### src/rtl/l2_req_sched.sv
// Credit-limited L2 request scheduler: slot allocation, tagged issue, per-id completion.
// Optional macro L2_REQ_SCHED_DUP_FILTER_EN merges requests for ids already in flight.
module l2_req_sched #(
  parameter int unsigned NCL   = 16,
  parameter int unsigned CLW   = 4,
  parameter int unsigned NSLOT = 4,
  parameter int unsigned TW    = 2
) (
  input  logic           clk,
  input  logic           reset,
  input  logic           i_v,
  output logic           i_r,
  input  logic [CLW-1:0] i_clid,
  output logic           o_v,
  input  logic           o_r,
  output logic [CLW-1:0] o_clid,
  output logic [TW-1:0]  o_tag,
  input  logic           i_rsp_v,
  input  logic [TW-1:0]  i_rsp_tag,
  output logic           o_done_v,
  output logic [CLW-1:0] o_done_clid,
  output logic [NCL-1:0] o_busy,
  output logic [TW:0]    o_outst,
  output logic           o_err
);

  typedef enum logic [0:0] {StIdle, StIssue} state_e;

  state_e           state_q, state_d;
  logic [NSLOT-1:0] valid_q, valid_d;
  logic [CLW-1:0]   clid_q [NSLOT];
  logic [CLW-1:0]   o_clid_q, done_clid_q;
  logic [TW-1:0]    o_tag_q;
  logic             done_v_q, err_q;

  logic             rsp_valid, rsp_hit, free_any, can_take, accept, issue;
  logic [CLW-1:0]   rsp_clid;
  logic [TW-1:0]    alloc_idx;
`ifdef L2_REQ_SCHED_DUP_FILTER_EN
  logic             dup;
`endif

  always_comb begin
    rsp_valid = i_rsp_v && valid_q[i_rsp_tag];
    rsp_clid  = clid_q[i_rsp_tag];
    rsp_hit   = rsp_valid && (rsp_clid == i_clid);
    // Search uses pre-response state, so a slot freed this cycle is never reallocated.
    free_any  = 1'b0;
    alloc_idx = '0;
    for (int k = NSLOT - 1; k >= 0; k--) begin
      if (!valid_q[k]) begin
        free_any  = 1'b1;
        alloc_idx = TW'(k);
      end
    end
`ifdef L2_REQ_SCHED_DUP_FILTER_EN
    dup = 1'b0;
    for (int k = 0; k < NSLOT; k++) begin
      if (valid_q[k] && (clid_q[k] == i_clid) && !(rsp_valid && (i_rsp_tag == TW'(k)))) begin
        dup = 1'b1;
      end
    end
    can_take = free_any || dup;
`else
    can_take = free_any;
`endif
    i_r    = reset && ((state_q == StIdle) || o_r) && can_take && !rsp_hit;
    accept = i_v && i_r;
`ifdef L2_REQ_SCHED_DUP_FILTER_EN
    issue  = accept && !dup;
`else
    issue  = accept;
`endif
    valid_d = valid_q;
    if (rsp_valid) valid_d[i_rsp_tag] = 1'b0;
    if (issue)     valid_d[alloc_idx] = 1'b1;
  end

  always_comb begin
    state_d = state_q;
    unique case (state_q)
      StIdle:  if (issue) state_d = StIssue;
      StIssue: if (o_r && !issue) state_d = StIdle;
      default: state_d = StIdle;
    endcase
  end

  always_comb begin
    o_busy  = '0;
    o_outst = '0;
    for (int k = 0; k < NSLOT; k++) begin
      if (valid_q[k]) o_busy[clid_q[k]] = 1'b1;
      o_outst = o_outst + (TW+1)'(valid_q[k]);
    end
  end

  always_ff @(posedge clk or negedge reset) begin
    if (!reset) begin
      state_q     <= StIdle;
      valid_q     <= '0;
      for (int k = 0; k < NSLOT; k++) clid_q[k] <= '0;
      o_clid_q    <= '0;
      o_tag_q     <= '0;
      done_v_q    <= 1'b0;
      done_clid_q <= '0;
      err_q       <= 1'b0;
    end else begin
      state_q  <= state_d;
      valid_q  <= valid_d;
      done_v_q <= rsp_valid;
      err_q    <= err_q | (i_rsp_v && !valid_q[i_rsp_tag]);
      if (issue) begin
        clid_q[alloc_idx] <= i_clid;
        o_clid_q          <= i_clid;
        o_tag_q           <= alloc_idx;
      end
      if (rsp_valid) done_clid_q <= rsp_clid;
    end
  end

  assign o_v         = (state_q == StIssue);
  assign o_clid      = o_clid_q;
  assign o_tag       = o_tag_q;
  assign o_done_v    = done_v_q;
  assign o_done_clid = done_clid_q;
  assign o_err       = err_q;

endmodule

### config.mk
export PLATFORM = asap7
export DESIGN_NAME = l2_req_sched
export DESIGN_NICKNAME = d
export VERILOG_FILES = /design/src/rtl/l2_req_sched.sv
export SDC_FILE = /design/constraint.sdc
export NUM_CORES = 1
export LEC_CHECK = 0
export CAP_MARGIN = 20
export CORE_ASPECT_RATIO = 1.2
export CORE_UTILIZATION = 35
export CORNER = BC
export CTS_BUF_LIST = BUFx4_ASAP7_75t_R BUFx8_ASAP7_75t_R
export CTS_CLUSTER_SIZE = 8
export DETAILED_ROUTE_END_ITERATION = 8
export DONT_BUFFER_PORTS = 1
export GPL_TIMING_DRIVEN = 0
export PLACE_DENSITY = 0.54
export SYNTH_ARGS = -nofsm -noshare
export SYNTH_HDL_FRONTEND = slang
export SYNTH_SLANG_ARGS = --single-unit
### constraint.sdc
# times in ps, capacitances in fF
create_clock -name clk -period 260 [get_ports clk]
set_clock_uncertainty 15 [all_clocks]
set_input_delay 52 -clock clk [delete_from_list [all_inputs] [get_ports clk]]
set_output_delay 52 -clock clk [all_outputs]
set_load 1 [all_outputs]
Yosys cells after proc, flatten, opt, wreduce, memory -nomap -nowiden
Cells that the tools add are included.
{"block": "totals", "ff_bits": 33, "elab_cells": 96}
{"block": "classes", "reduce_logical": 19, "magnitude_cmp": 15, "bitwise": 10, "muxes": 37, "addsub": 3, "n_eq_ne": 1}
{"op": "16-bit two-way mux", "n": 4}
{"op": "16-bit OR", "n": 3}
{"op": "4-bit by 5-bit less-than comparator with 1-bit output, second input constant", "n": 4}
{"op": "4-bit two-way mux", "n": 5}
{"op": "16-bit bitwise mux", "n": 1}
{"op": "1-bit demux with 4-bit select", "n": 4}
{"op": "4-bit by 1-bit greater-or-equal comparator with 1-bit output, second input constant", "n": 4}
{"op": "1-bit logical AND", "n": 15}
{"op": "1-bit two-way mux", "n": 13}
{"op": "4-bit binary-select mux with 2-bit select", "n": 1}
{"op": "4-bit demux with 2-bit select", "n": 1}
{"op": "2-bit two-way mux", "n": 4}
{"op": "3-bit greater-or-equal comparator, second input constant", "n": 2}
{"op": "2-bit by 3-bit less-than comparator with 1-bit output, second input constant", "n": 2}
{"op": "2-bit NOT with 3-bit output", "n": 2}
{"op": "4-bit AND", "n": 1}
{"op": "1-bit demux with 2-bit select", "n": 2}
{"op": "4-bit equality test", "n": 1}
{"op": "2-bit by 1-bit greater-or-equal comparator with 1-bit output, second input constant", "n": 2}
{"op": "4-bit NOT", "n": 1}
{"op": "4-bit OR", "n": 1}
{"op": "2-bit by 1-bit adder with 3-bit output", "n": 1}
{"op": "3-bit by 1-bit adder with 3-bit output", "n": 1}
{"op": "1-bit zero test", "n": 3}
{"op": "other kinds (7)", "n": 7}

Longest topological paths before layout
Gate-level depths: netlist of the first run.
{"block": "depth", "depth_word": 13, "mapped_depth": 10}

Worst setup path after synthesis of the first run
Ideal clock, no wire load.
{"block": "synth_timing", "path_type": "input-to-output", "start": "input i_rsp_tag[0]", "end": "output i_r", "required_ps": 193.0, "path_buffers": 3, "path_stages": 9, "path_slack_ps": -16.1, "arrival_time_ps": 209.1, "cell_sequence": "BUFx6f NAND2x1 OA211x2 NOR2x1 XNOR2x2 OR5x1 BUFx6f BUFx12f AND3x1"}
{"block": "synth_between", "elab_chain_len": 8, "word_cells_on_any_way": 11, "classes_between": "eq/ne: 1; mux: 5; bitwise: 1; reduce/logical: 4"}
{"element": "start, declared", "line": "19", "text": "input logic [TW-1:0] i_rsp_tag,"}
{"element": "2-bit NOT with 3-bit output (implied by the code)", "line": "45", "text": "rsp_clid = clid_q[i_rsp_tag];"}
{"element": "4-bit binary-select mux with 2-bit select", "line": "45"}
{"element": "4-bit two-way mux (implied by the code) (2 in series)", "line": "45"}
{"element": "4-bit equality test", "line": "46", "text": "rsp_hit = rsp_valid && (rsp_clid == i_clid);"}
{"element": "1-bit logical AND (*)", "line": "46"}
{"element": "1-bit zero test (*)", "line": "67", "text": "i_r = reset && ((state_q == StIdle) || o_r) && can_take && !rsp_hit;"}
{"element": "1-bit logical AND (*)", "line": "67"}
{"element": "end, declared", "line": "12", "text": "output logic i_r,"}
Mark *: on every way between the ends. The rest lies on a longest branch, timed or not. The select of a mux whose other input is x is not followed.

Worst setup path in the final report of the first run
{"block": "layout_timing", "start": "register clid_q[14] in the netlist's numbering", "end": "output i_r"}
{"block": "layout_between", "elab_chain_len": 7}
{"element": "start, declared", "line": "31", "text": "logic [CLW-1:0] clid_q [NSLOT];"}
{"element": "start signal, assigned by index", "line": "113", "text": "clid_q[alloc_idx] <= i_clid;"}
{"element": "4-bit binary-select mux with 2-bit select", "line": "45"}
{"element": "4-bit two-way mux (implied by the code) (2 in series)", "line": "45"}
{"element": "4-bit equality test", "line": "46"}
{"element": "1-bit logical AND", "line": "46"}
{"element": "1-bit zero test", "line": "67"}
{"element": "1-bit logical AND", "line": "67"}
Every way passes these cells. The select of a mux whose other input is x is not followed.

==> results of run 1 <==
==> state kept, by name (all words and copies together) (netlist names) <==
name         count
clid_q          16
o_clid           4
o_done_clid      4
o_done_v         1
o_err            1
o_tag            2
o_v              1
valid_q          4
==> cell type report <==
cell class / count / area, µm² / area share (%)
repair buffers: 37 / 3.47 / 8.11
clock buffers: 6 / 0.612 / 1.43
inverters: 41 / 2.13 / 4.97
well taps: 78 / 2.27 / 5.31
clock inverters: 2 / 0.117 / 0.272
tie cells: 33 / 1.44 / 3.37
flip-flops and latches: 33 / 12.5 / 29.2
plain buffers: 14 / 1.85 / 4.33
multi-input cells: 175 / 18.4 / 43.0
==> cell usage in the layout, fill, tap and decap left out <==
cell	instances
OA33x2	2
BUFx3	31
OR4x1	1
INVx2	10
AND4x1	1
XOR2x2	4
AO22x2	1
OR3x1	3
AO221x1	13
DFFASRHQNx1	33
INVx1	28
BUFx4	6
XNOR2x2	2
INVx4	1
NAND2x1	10
NAND2x2	5
AND3x1	40
BUFx2	9
OAI21x1	6
INVx5	2
FAx1	1
AND2x2	8
INVx3	2
OA211x2	7
BUFx12f	3
OR5x1	1
AO21x2	13
BUFx6f	8
OA21x2	13
AO32x1	17
TIEHIx1	33
AO21x1	13
OR2x2	6
NOR2x1	8
==> through the flow <==
stage	instances	setup TNS [ps]	total power, mW
floorplan	296	-16.1	0.822
CTS	410	-272	1.11
global route	419	-472	1.18
detailed placement	374	-156	0.891
finish	419	-315	1.14
global placement	374	-143	0.889
==> metal layers <==
layer  global-route usage, %  vias up
M7                         0        -
M1                         -     1061
M4                      1.96       32
M3                      16.9      181
M2                      16.8     1646
M5                      2.31        0
M6                         0        0
==> worst max-delay path by stage <==
stage | slack, ps | depth (start not counted) | to | start
after floorplan | -16 | 9 | i_r | i_rsp_tag[0]
final | -50 | 9 | i_r | clid_q[14]$_DFFE_PN0P_
after CTS | -49 | 9 | i_r | clid_q[0]$_DFFE_PN0P_
after global routing | -56 | 9 | i_r | clid_q[15]$_DFFE_PN0P_
after detailed placement | -32 | 9 | i_r | clid_q[15]$_DFFE_PN0P_
after global placement | -32 | 9 | i_r | clid_q[15]$_DFFE_PN0P_
==> repair_timing <==
item | CTS | global route
cloned | 0 | 2
setup buffers | 20 | 7
hold buffers | 8 | 0
pin swaps | 10 | 16
hold endpoints to repair | 40 | 0
setup endpoints to repair | 38 | 39
gates resized for setup | 27 | 15
==> critical path: cells and delay by family (launching register included) <==
kind,cells,cell delay [ps]
xor gates and xnor gates,1,25
buffers and inverters,4,49
AOI/OAI and AO/OA,1,25
and+or+nand+nor,3,57
DFF,1,43
==> power by group through the flow <==
| stage | combinational, mW | clock [mW] | sequential (mW) |
|---|---|---|---|
| floorplan | 0.482 | 0 | 0.339 |
| global placement | 0.543 | 0 | 0.346 |
| detailed placement | 0.543 | 0 | 0.348 |
| CTS | 0.657 | 0.127 | 0.329 |
| global route | 0.714 | 0.133 | 0.334 |
| finish | 0.685 | 0.125 | 0.329 |
==> cell families after synthesis <==
family | after synthesis | synth area share, %
compound gates | 85 | 28.1
simple gates | 83 | 21.6
buf+inv | 55 | 10.2
flops | 33 | 36.6
xor+xnor | 6 | 2.81
fa+ha+maj | 1 | 0.597
other cells | 1 | 0.128
==> key figures, run 1 <==
Routing
  – Routed wire per std cell: 2.19 µm
  – M4 Wirelength: 83 µm
  – Initial drt markers: 105
  – Vias post-DR: 2,920
  – Detailed Routing Iterations Pass 1: 4
  – Residual DRC: 0
  – M3 routed WL: 467 µm
  – Final ANT Viol Nets: 0
  – Routed WL: 917 µm
  – Wl on M2: 332 µm
  – Vias per inst: 6.97
  – Highest Signal Layer: M5

Synthesis
  – Gate Count Post-Synth: 264
  – Number of synthesis warnings: 1
  – Yosys cell types: 31
  – Post-synth ARST share: 100%
  – Synth cell count leaders: 40 x AND3x1, 40 x INVx1, 33 x DFFASRHQNx1, 17 x AO32x1, 14 x NAND2x1
  – FF+latch count, synth: 33
  – Top FF cell, synth: DFFASRHQNx1
  – Sequential cell area fraction in the yosys report: 36.6%
  – Syn Area/Cell: 0.130 µm²
  – Area leader, netlist: DFFASRHQNx1
  – Area share of the largest cell type after synthesis: 36.6%
  – Netlist Area Pre-Place: 34.2 µm²
  – Top post-synthesis cells by area: DFFASRHQNx1 37%, AND3x1 10%, AO32x1 5.8%

Min path
  – Worst Hold Depth: 2
  – Hold path start: i_rsp_v
  – Worst min path class: primary input to flip-flop
  – Min-Delay Endpoint: o_done_v$_DFF_PN0_

Power
  – NetSw: 0.454 mW
  – Switching power share of the total: 39.9%
  – Reg power frac: 28.9%
  – Power per cell area: 26,600 nW/µm²
  – Leak pwr: 25.6 nW
  – Clk pwr share: 11.0%
  – Int Pwr: 0.685 mW
  – Combinational Power Share: 60.1%
  – Peak VDD IR: 0.00559 V

Layout
  – Nets: 352
  – Ratio of cells with drive above 1 in the final layout: 39.0%
  – Fin util: 45.4%
  – Area Overhead vs Synth: 25.1%
  – Antenna diode count: 0
  – Layout fillers: 514
  – Design area: 42.8 µm²

Clock network
  – Clk pin slew, worst setup/hold paths: 16 ps
  – TritonCTS buffer count: 5
  – Clock Sinks: 33
  – CTS root buf: BUFx4
  – CTS H-tree depth: 2
  – Max clock buf depth: 2
  – Worst skew pair latency: 41 ps
  – TritonCTS clock tree: built

Setup path
  – Worst r2r path cells: 11
  – Crit path capture type: output port
  – R2r setup slk: -15 ps
  – CP Class: flip-flop to output port
  – Crit-path max FO: 6
  – Reg-to-reg critical path startpoint: clid_q[14]$_DFFE_PN0P_
  – Critical R2R Capture: o_tag[0]$_DFFE_PN0P_
  – Max incr delay on CP: 43 ps
  – CP dominant cell by count: BUFx6f
  – Crit path arrival time: 243 ps
  – Slowest cell on crit path: DFFASRHQNx1
  – Cell Chain, Critical Path: BUFx6f, INVx5, OA211x2, NOR2x1, XNOR2x2, OR5x1, BUFx6f, BUFx12f, AND3x1
  – Worst Path Required: 193 ps
  – Critical Path Start Type: flip-flop

Die
  – Row Count: 39
  – IO Pins: 44
  – Die width: 11.0 µm
  – Die area: 141 µm²
  – CORE AREA: 94.4 µm²
  – Die height: 12.8 µm
  – Initial core utilization: 36.2%

Global route
  – Vias in the first global route: 2,609
  – Global route overflow: 0
  – Total GRT Usage: 7.84%
  – Largest net degree at the start of global routing: 34
  – First-pass GRT wire length: 1390 µm

Outcome
  – Status: finished, violations left
  – Failing checks: negative setup slack

Timing
  – Hold slack: 3.70 ps
  – RSZ-0062 raised after global routing: yes
  – Upper clock frequency limit: 3230 MHz
  – Final Slew Violations: 0
  – Tcrit/Tclk final: 119%
  – Final Worst Setup Slack: -49.9 ps
  – Setup-failing EPs final: 29
  – Minimum clock period: 310 ps
  – Worst-margin pin slew: 121 ps
  – Worst slew margin: 62.3%
  – Final hold vios: 0

Placed design
  – Placer Congestion: 0.545
  – DP Worst Slack: -32.0 ps
  – DPL Wire Length: 663 µm
  – Area post-placement: 37.9 µm²
  – I/O Buffers: 0

Run
  – Max-cap violations: 0
No activity file was read; power rests on OpenSTA's default activity.
==> run 2, diff against run 1 <==
--- a/config.mk
+++ b/config.mk
@@ -6,7 +6,8 @@
 export NUM_CORES = 1
 export LEC_CHECK = 0
 export CAP_MARGIN = 20
-export CORE_ASPECT_RATIO = 1.2
+export CORE_ASPECT_RATIO = 0.6
+export CORE_MARGIN = 2.5
 export CORE_UTILIZATION = 35
 export CORNER = BC
 export CTS_BUF_LIST = BUFx4_ASAP7_75t_R BUFx8_ASAP7_75t_R
==> run 2 against run 1 <==
- the flow still finishes with violations (negative setup slack)
- non-clock buffer count shrank 6
- routed wire length grew 14%
- via count grew 2.4%
- clock power grew 9%
- sequential cell count is the same
- first-iteration DRC count grew 49%
- setup slack lost 0.86 ps
- largest power group unchanged
==> key figures, run 2 (synthesis results as in run 1) <==
Routing
  – Detailed Routing Iterations Pass 1: 4 (unchanged)
  – M3 routed WL: 421 µm (-9.9%)
  – Residual DRC: 0 (unchanged)
  – Highest Signal Layer: M6
  – Initial drt markers: 156 (+49%)
  – M4 Wirelength: 147 µm (+77%)
  – Vias per inst: 7.70 (+11%)
  – Final ANT Viol Nets: 0 (unchanged)
  – Vias post-DR: 2,989 (+2.4%)
  – Routed wire per std cell: 2.70 µm (+23%)
  – Wl on M2: 413 µm (+24%)
  – Routed WL: 1050 µm (+14%)

Run
  – Max-cap violations: 0 (unchanged)

Setup path
  – Top delay family on crit path: simple AND/OR/NAND/NOR gates
  – Crit path capture type: output port
  – Worst Path Required: 193 ps (about the same)
  – Crit-path max FO: 2 (-4)
  – Critical Path Start Type: flip-flop
  – Max incr delay on CP: 40 ps (-3 ps)
  – Cell Chain, Critical Path: BUFx3, NAND2x1, OA211x2, AO21x1, XOR2x2, OR5x1, BUFx6f, BUFx12f, AND3x1
  – CP Class: flip-flop to output port
  – Crit path arrival time: 244 ps (about the same)
  – Slowest cell on crit path: DFFASRHQNx1
  – Worst Path Buf+Inv: 3 (-1)

Die
  – Die height: 12.7 µm (-1.3%)
  – Initial core utilization: 37.0% (+0.74 points)
  – CORE AREA: 92.5 µm² (-2.0%)
  – Die width: 17.8 µm (+61%)
  – Die area: 225 µm² (+59%)
  – Row Count: 27 (-31%)
  – IO Pins: 44 (unchanged)

Outcome
  – Failing checks: negative setup slack
  – Status: finished, violations left

Power
  – Power per cell area: 27,200 nW/µm² (+2.2%)
  – Combinational Power Share: 58.2% (-1.9 points)
  – Int Pwr: 0.682 mW (-0.37%)
  – Switching power share of the total: 39.9% (about the same)
  – Clk pwr share: 12.0% (+1.0 points)
  – Peak VDD IR: 0.00468 V (-16%)
  – Reg power frac: 29.8% (+0.9 points)
  – Leak pwr: 25.6 nW (-0.21%)
  – NetSw: 0.452 mW (-0.46%)

Min path
  – Worst min path class: primary input to flip-flop

Global route
  – Largest net degree at the start of global routing: 34 (unchanged)
  – Vias in the first global route: 2,479 (-5.0%)
  – Total GRT Usage: 5.33% (-2.5 points)
  – First-pass GRT wire length: 1490 µm (+7.6%)
  – Global route overflow: 0 (unchanged)

Clock network
  – Max clock buf depth: 2 (unchanged)
  – CTS H-tree depth: 2 (unchanged)
  – Worst skew pair latency: 42 ps (about the same)
  – CTS root buf: BUFx4
  – Clk pin slew, worst setup/hold paths: 15 ps (about the same)
  – TritonCTS buffer count: 5 (unchanged)
  – TritonCTS clock tree: built
  – Clock Sinks: 33 (unchanged)

Timing
  – RSZ-0062 raised after global routing: yes
  – Total Neg Setup Slack: -408 ps (-93.1 ps)
  – Tcrit/Tclk final: 120% (+0.33 points)
  – Final Slew Violations: 0 (unchanged)
  – Worst-margin pin slew: 116 ps (-4.42 ps)
  – Final Worst Setup Slack: -50.7 ps (-0.858 ps)
  – Minimum clock period: 311 ps (+0.858 ps)
  – Upper clock frequency limit: 3220 MHz (-0.28%)
  – Worst slew margin: 63.7% (+1.4 points)
  – Setup-failing EPs final: 31 (+6.9%)
  – Final hold vios: 0 (unchanged)

Layout
  – Nets: 346 (-1.7%)
  – Layout fillers: 487 (-5.3%)
  – Most common cell after layout, fill and taps aside: AND3x1
  – Reg with most FFs: clid_q
  – Ratio of cells with drive above 1 in the final layout: 37.1% (-1.9 points)
  – Area Overhead vs Synth: 21.9%
  – Leading cell types in the layout, fill and taps excluded: 40 x AND3x1, 33 x DFFASRHQNx1, 33 x TIEHIx1, 30 x INVx1, 24 x BUFx3
  – Antenna diode count: 0 (unchanged)
  – Number of flip-flops under the largest register name: 16 (unchanged)

Placed design
  – DPL Wire Length: 763 µm (+15%)
  – I/O Buffers: 0 (unchanged)
  – Placer Congestion: 0.577 (+5.9%)
  – DP Worst Slack: -30.5 ps (+1.54 ps)
-- run 2: cell types whose count changed in the layout (fill, tap and decap cells not counted) --
cell     before  now
BUFx12f       3    4
BUFx3        31   24
BUFx4f        0    1
BUFx6f        8    7
BUFx8         0    1
INVx1        28   30
INVx2        10    7
INVx3         2    3
INVx4         1    0
INVx5         2    1
-- run 2: per-stage QoR --
| step | power (mW) | hold WS [ps] | util (%) | cell area, µm² | instances |
|---|---|---|---|---|---|
| 2_1_floorplan | 0.822 | 20.1 | - | 35.6 | 296 |
| 3_3_place_gp | 0.900 | 21.4 | 40.2 | 37.2 | 350 |
| 3_5_place_dp | 0.898 | 21.4 | 40.2 | 37.2 | 350 |
| 4_1_cts | 1.11 | 2.17 | 43.8 | 40.5 | 380 |
| 5_1_grt | 1.18 | 2.61 | 45.1 | 41.7 | 388 |
| 6_report | 1.13 | 3.14 | 45.1 | 41.7 | 388 |
-- run 2: timing repair --
| action | CTS | global route |
|---|---|---|
| endpoints found under the hold margin | 40 | 0 |
| gates cloned | 0 | 2 |
| hold buffers | 8 | 0 |
| endpoints found under the setup margin | 38 | 37 |
| gates resized for setup | 24 | 16 |
| pin swaps | 12 | 11 |
| setup buffers | 16 | 8 |
-- run 2: layout make-up --
class / count / area (µm²) / area share, %
tie: 33 / 1.44 / 3.46
multi-input combinational: 175 / 18.4 / 44.1
tap: 54 / 1.57 / 3.78
clock buffer: 7 / 0.787 / 1.89
timing repair buffer: 32 / 3.24 / 7.76
sequential: 33 / 12.5 / 30.0
buffer: 13 / 1.71 / 4.09
inverter: 41 / 2.04 / 4.90
-- run 2: worst reg2reg max path: cells and delay by family, from the launching register on --
family / cells / stage delay [ps]
AOI/OAI and AO/OA: 3 / 64
xor gates and xnor gates: 1 / 20
buffers and inverters: 4 / 63
DFF: 1 / 40
and+or+nand+nor: 3 / 63
-- run 2: metal layers --
layer  track usage [%]  vias up
M3                8.48      238
M6                   0        0
M4                3.01       43
M2                12.9     1656
M7                   0        -
M5                1.88        4
M1                   -     1048
-- run 2: worst paths after layout --
check / startpoint / endpoint / slack [ps] / cells after the start
max: clid_q[1]$_DFFE_PN0P_ / i_r / -51 / 9
min: i_rsp_v / o_done_v$_DFF_PN0_ / 3 / 2
max reg2reg: clid_q[1]$_DFFE_PN0P_ / o_clid[0]$_DFFE_PN0P_ / -18 / 11
min reg2reg: o_v$_DFF_PN0_ / o_v$_DFF_PN0_ / 26 / 1
max in group asynchronous: reset / clid_q[7]$_DFFE_PN0P_ / 191 / 1
min in group asynchronous: reset / clid_q[12]$_DFFE_PN0P_ / 12 / 1
-- run 2: power groups by stage --
stage | combinational, mW | sequential [mW] | clock (mW)
global route | 0.691 | 0.342 | 0.142
finish | 0.661 | 0.338 | 0.136
global placement | 0.552 | 0.348 | 0
CTS | 0.634 | 0.338 | 0.137
floorplan | 0.482 | 0.339 | 0
detailed placement | 0.551 | 0.347 | 0
==> run 3, diff against run 2 <==
--- a/config.mk
+++ b/config.mk
@@ -14,7 +14,6 @@
 export CTS_CLUSTER_SIZE = 8
 export DETAILED_ROUTE_END_ITERATION = 8
 export DONT_BUFFER_PORTS = 1
-export GPL_TIMING_DRIVEN = 0
 export PLACE_DENSITY = 0.54
 export SYNTH_ARGS = -nofsm -noshare
 export SYNTH_HDL_FRONTEND = slang
==> run 3 against run 2 <==
- the flow still finishes with violations (negative setup slack)
- clock-buffer cell count unchanged
- global-route usage is 0.11 points lower
- worst hold slack gained 1.2 ps
- cell count up 2.6%
- largest power group unchanged
- routed wire length fell by 4.6%
- total power increased by 3.7%
- sequential share of layout area up 0.074 points
- via count is 1.8% higher
==> key figures, run 3 (synthesis results as in run 1) <==
Outcome
  – Status: finished, violations left
  – Failing checks: negative setup slack

Die
  – CORE AREA: 92.5 µm² (unchanged)
  – Row Count: 27 (unchanged)
  – Die area: 225 µm² (unchanged)
  – Die width: 17.8 µm (unchanged)
  – Die height: 12.7 µm (unchanged)
  – Initial core utilization: 37.0% (unchanged)
  – IO Pins: 44 (unchanged)

Power
  – Clk pwr share: 12.7% (+0.7 points)
  – Power per cell area: 28,300 nW/µm² (+4.0%)
  – Reg power frac: 28.2% (-1.6 points)
  – Combinational Power Share: 59.0% (+0.8 points)
  – Switching power share of the total: 38.8% (-1.1 points)
  – Int Pwr: 0.720 mW (+5.6%)
  – NetSw: 0.457 mW (+0.98%)
  – Peak VDD IR: 0.00488 V (+4.3%)
  – Leak pwr: 23.6 nW (-7.5%)
  – Pwr Total: 1.18 mW (+3.7%)

Setup path
  – Crit-path max FO: 3 (+1)
  – Crit path arrival time: 220 ps (-23 ps)
  – Critical Path Start Type: flip-flop
  – CP Class: flip-flop to output port
  – Crit path capture type: output port
  – Reg-to-reg critical path startpoint: clid_q[0]$_DFFE_PN0P_
  – Max incr delay on CP: 49 ps (+10 ps)
  – Worst Path Required: 193 ps (about the same)
  – Cell Chain, Critical Path: NAND2x1, OA211x2, AO21x1, XOR2x2, OR5x1, AND3x1
  – Slowest cell on crit path: DFFASRHQNx1
  – Critical Path Start: clid_q[0]$_DFFE_PN0P_

Layout
  – Number of flip-flops under the largest register name: 16 (unchanged)
  – Reg with most FFs: clid_q
  – Design area: 41.6 µm² (-0.24%)
  – Ratio of cells with drive above 1 in the final layout: 39.0% (+1.8 points)
  – Most common cell after layout, fill and taps aside: BUFx3
  – Area Overhead vs Synth: 21.6%
  – Fin util: 45.0% (-0.11 points)
  – Nets: 355 (+2.6%)
  – Leading cell types in the layout, fill and taps excluded: 43 x BUFx3, 34 x INVx1, 34 x AND3x1, 33 x DFFASRHQNx1, 33 x TIEHIx1
  – Layout Cells excl Fill: 398 (+2.6%)
  – Antenna diode count: 0 (unchanged)

Timing
  – Tcrit/Tclk final: 111% (-9.0 points)
  – Final Worst Setup Slack: -27.5 ps (+23.3 ps)
  – Total Neg Setup Slack: -33.7 ps (+374 ps)
  – Upper clock frequency limit: 3480 MHz (+8.1%)
  – Minimum clock period: 287 ps (-23.3 ps)
  – Setup-failing EPs final: 4 (-87%)
  – Hold slack: 4.29 ps (+1.16 ps)
  – Final hold vios: 0 (unchanged)
  – Final Slew Violations: 0 (unchanged)
  – RSZ-0062 raised after global routing: yes
  – Worst slew margin: 65.7% (+2.0 points)
  – Worst-margin pin slew: 110 ps (-6.35 ps)

Global route
  – First-pass GRT wire length: 1460 µm (-2.3%)
  – Largest net degree at the start of global routing: 34 (unchanged)
  – Global route overflow: 0 (unchanged)
  – Total GRT Usage: 5.22% (-0.11 points)
  – Vias in the first global route: 2,539 (+2.4%)

Clock network
  – CTS H-tree depth: 2 (unchanged)
  – Max clock buf depth: 2 (unchanged)
  – TritonCTS clock tree: built
  – CTS root buf: BUFx4
  – Worst skew pair latency: 42 ps (about the same)
  – Clock Sinks: 33 (unchanged)
  – Clk pin slew, worst setup/hold paths: 16 ps (about the same)
  – TritonCTS buffer count: 5 (unchanged)

Routing
  – Vias per inst: 7.64 (-0.78%)
  – Wl on M2: 412 µm (-0.24%)
  – Routed WL: 999 µm (-4.6%)
  – Final ANT Viol Nets: 0 (unchanged)
  – Residual DRC: 0 (unchanged)
  – M4 Wirelength: 127 µm (-14%)
  – Routed wire per std cell: 2.51 µm (-7.0%)
  – Initial drt markers: 116 (-26%)
  – Detailed Routing Iterations Pass 1: 4 (unchanged)
  – M3 routed WL: 422 µm (+0.24%)
  – Vias post-DR: 3,042 (+1.8%)

Placed design
  – Number of instances in the placed design: 374 (+6.9%)
  – DPL Wire Length: 792 µm (+3.8%)
  – Area post-placement: 38.9 µm² (+4.6%)
  – Placer Congestion: 0.592 (+2.5%)
  – DP Worst Slack: -1.51 ps (+29.0 ps)
  – I/O Buffers: 0 (unchanged)

Min path
  – Hold path start: i_clid[0]
  – Worst min path class: primary input to flip-flop

Run
  – Max-cap violations: 0 (unchanged)
run 3: cell count changes in the layout (fill, tap and decap cells not counted), moves of 2 or more:
cell     delta
BUFx3      +19
AND3x2      +5
BUFx6f      -5
BUFx12f     -4
AND3x1      -6
NAND2x1     +2
NAND2x2     -2
INVx1       +4
run 3: layout make-up:
| class | count | area (µm²) |
|---|---|---|
| Sequential cell | 33 | 12.5 |
| Clock inverter | 1 | 0.0583 |
| Tie cell | 33 | 1.44 |
| Clock buffer | 7 | 0.860 |
| Fill cell | 487 | 50.9 |
| Inverter | 41 | 1.92 |
| Timing Repair Buffer | 54 | 4.75 |
| Multi-Input combinational cell | 175 | 18.5 |
| Tap cell | 54 | 1.57 |
run 3: worst paths after layout:
path	end	slack (ps)	cells after the start
max	i_r	-27	6
min	clid_q[4]$_DFFE_PN0P_	4	2
max reg2reg	clid_q[7]$_DFFE_PN0P_	3	10
min reg2reg	o_err$_DFF_PN0_	35	2
max in group asynchronous	clid_q[1]$_DFFE_PN0P_	196	1
min in group asynchronous	o_done_clid[2]$_DFFE_PN0P_	13	1
run 3: per-layer routing:
layer  GRT usage, %  vias up  share of wire, %
M7                0        -                 0
M6                0        0                 0
M5             1.38        0               3.6
M4             2.38       45                13
M3             8.91      259                42
M2             12.9     1671                41
M1                -     1067                 -
run 3: timing repair:
action / CTS / global route
hold endpoints to repair: 40 / 0
gates resized for setup: 3 / 17
hold buffers: 8 / 0
setup endpoints to repair: 18 / 12
setup buffers: 5 / 7
pin swaps: 4 / 15
run 3: power by group through the flow:
stage                     clock network [mW]  registers, mW  logic (mW)
final                                  0.150          0.332       0.695
after detailed placement                   0          0.342       0.640
after global routing                   0.158          0.337       0.724
after CTS                              0.151          0.333       0.677
after floorplan                            0          0.339       0.482
after global placement                     0          0.342       0.642
run 3: worst max-delay path, delay by kind of cell, from the launching register on:
kind            cells  cell delay [ps]
flops               1               49
xor+xnor            1               19
simple gates        3               64
compound gates      2               45
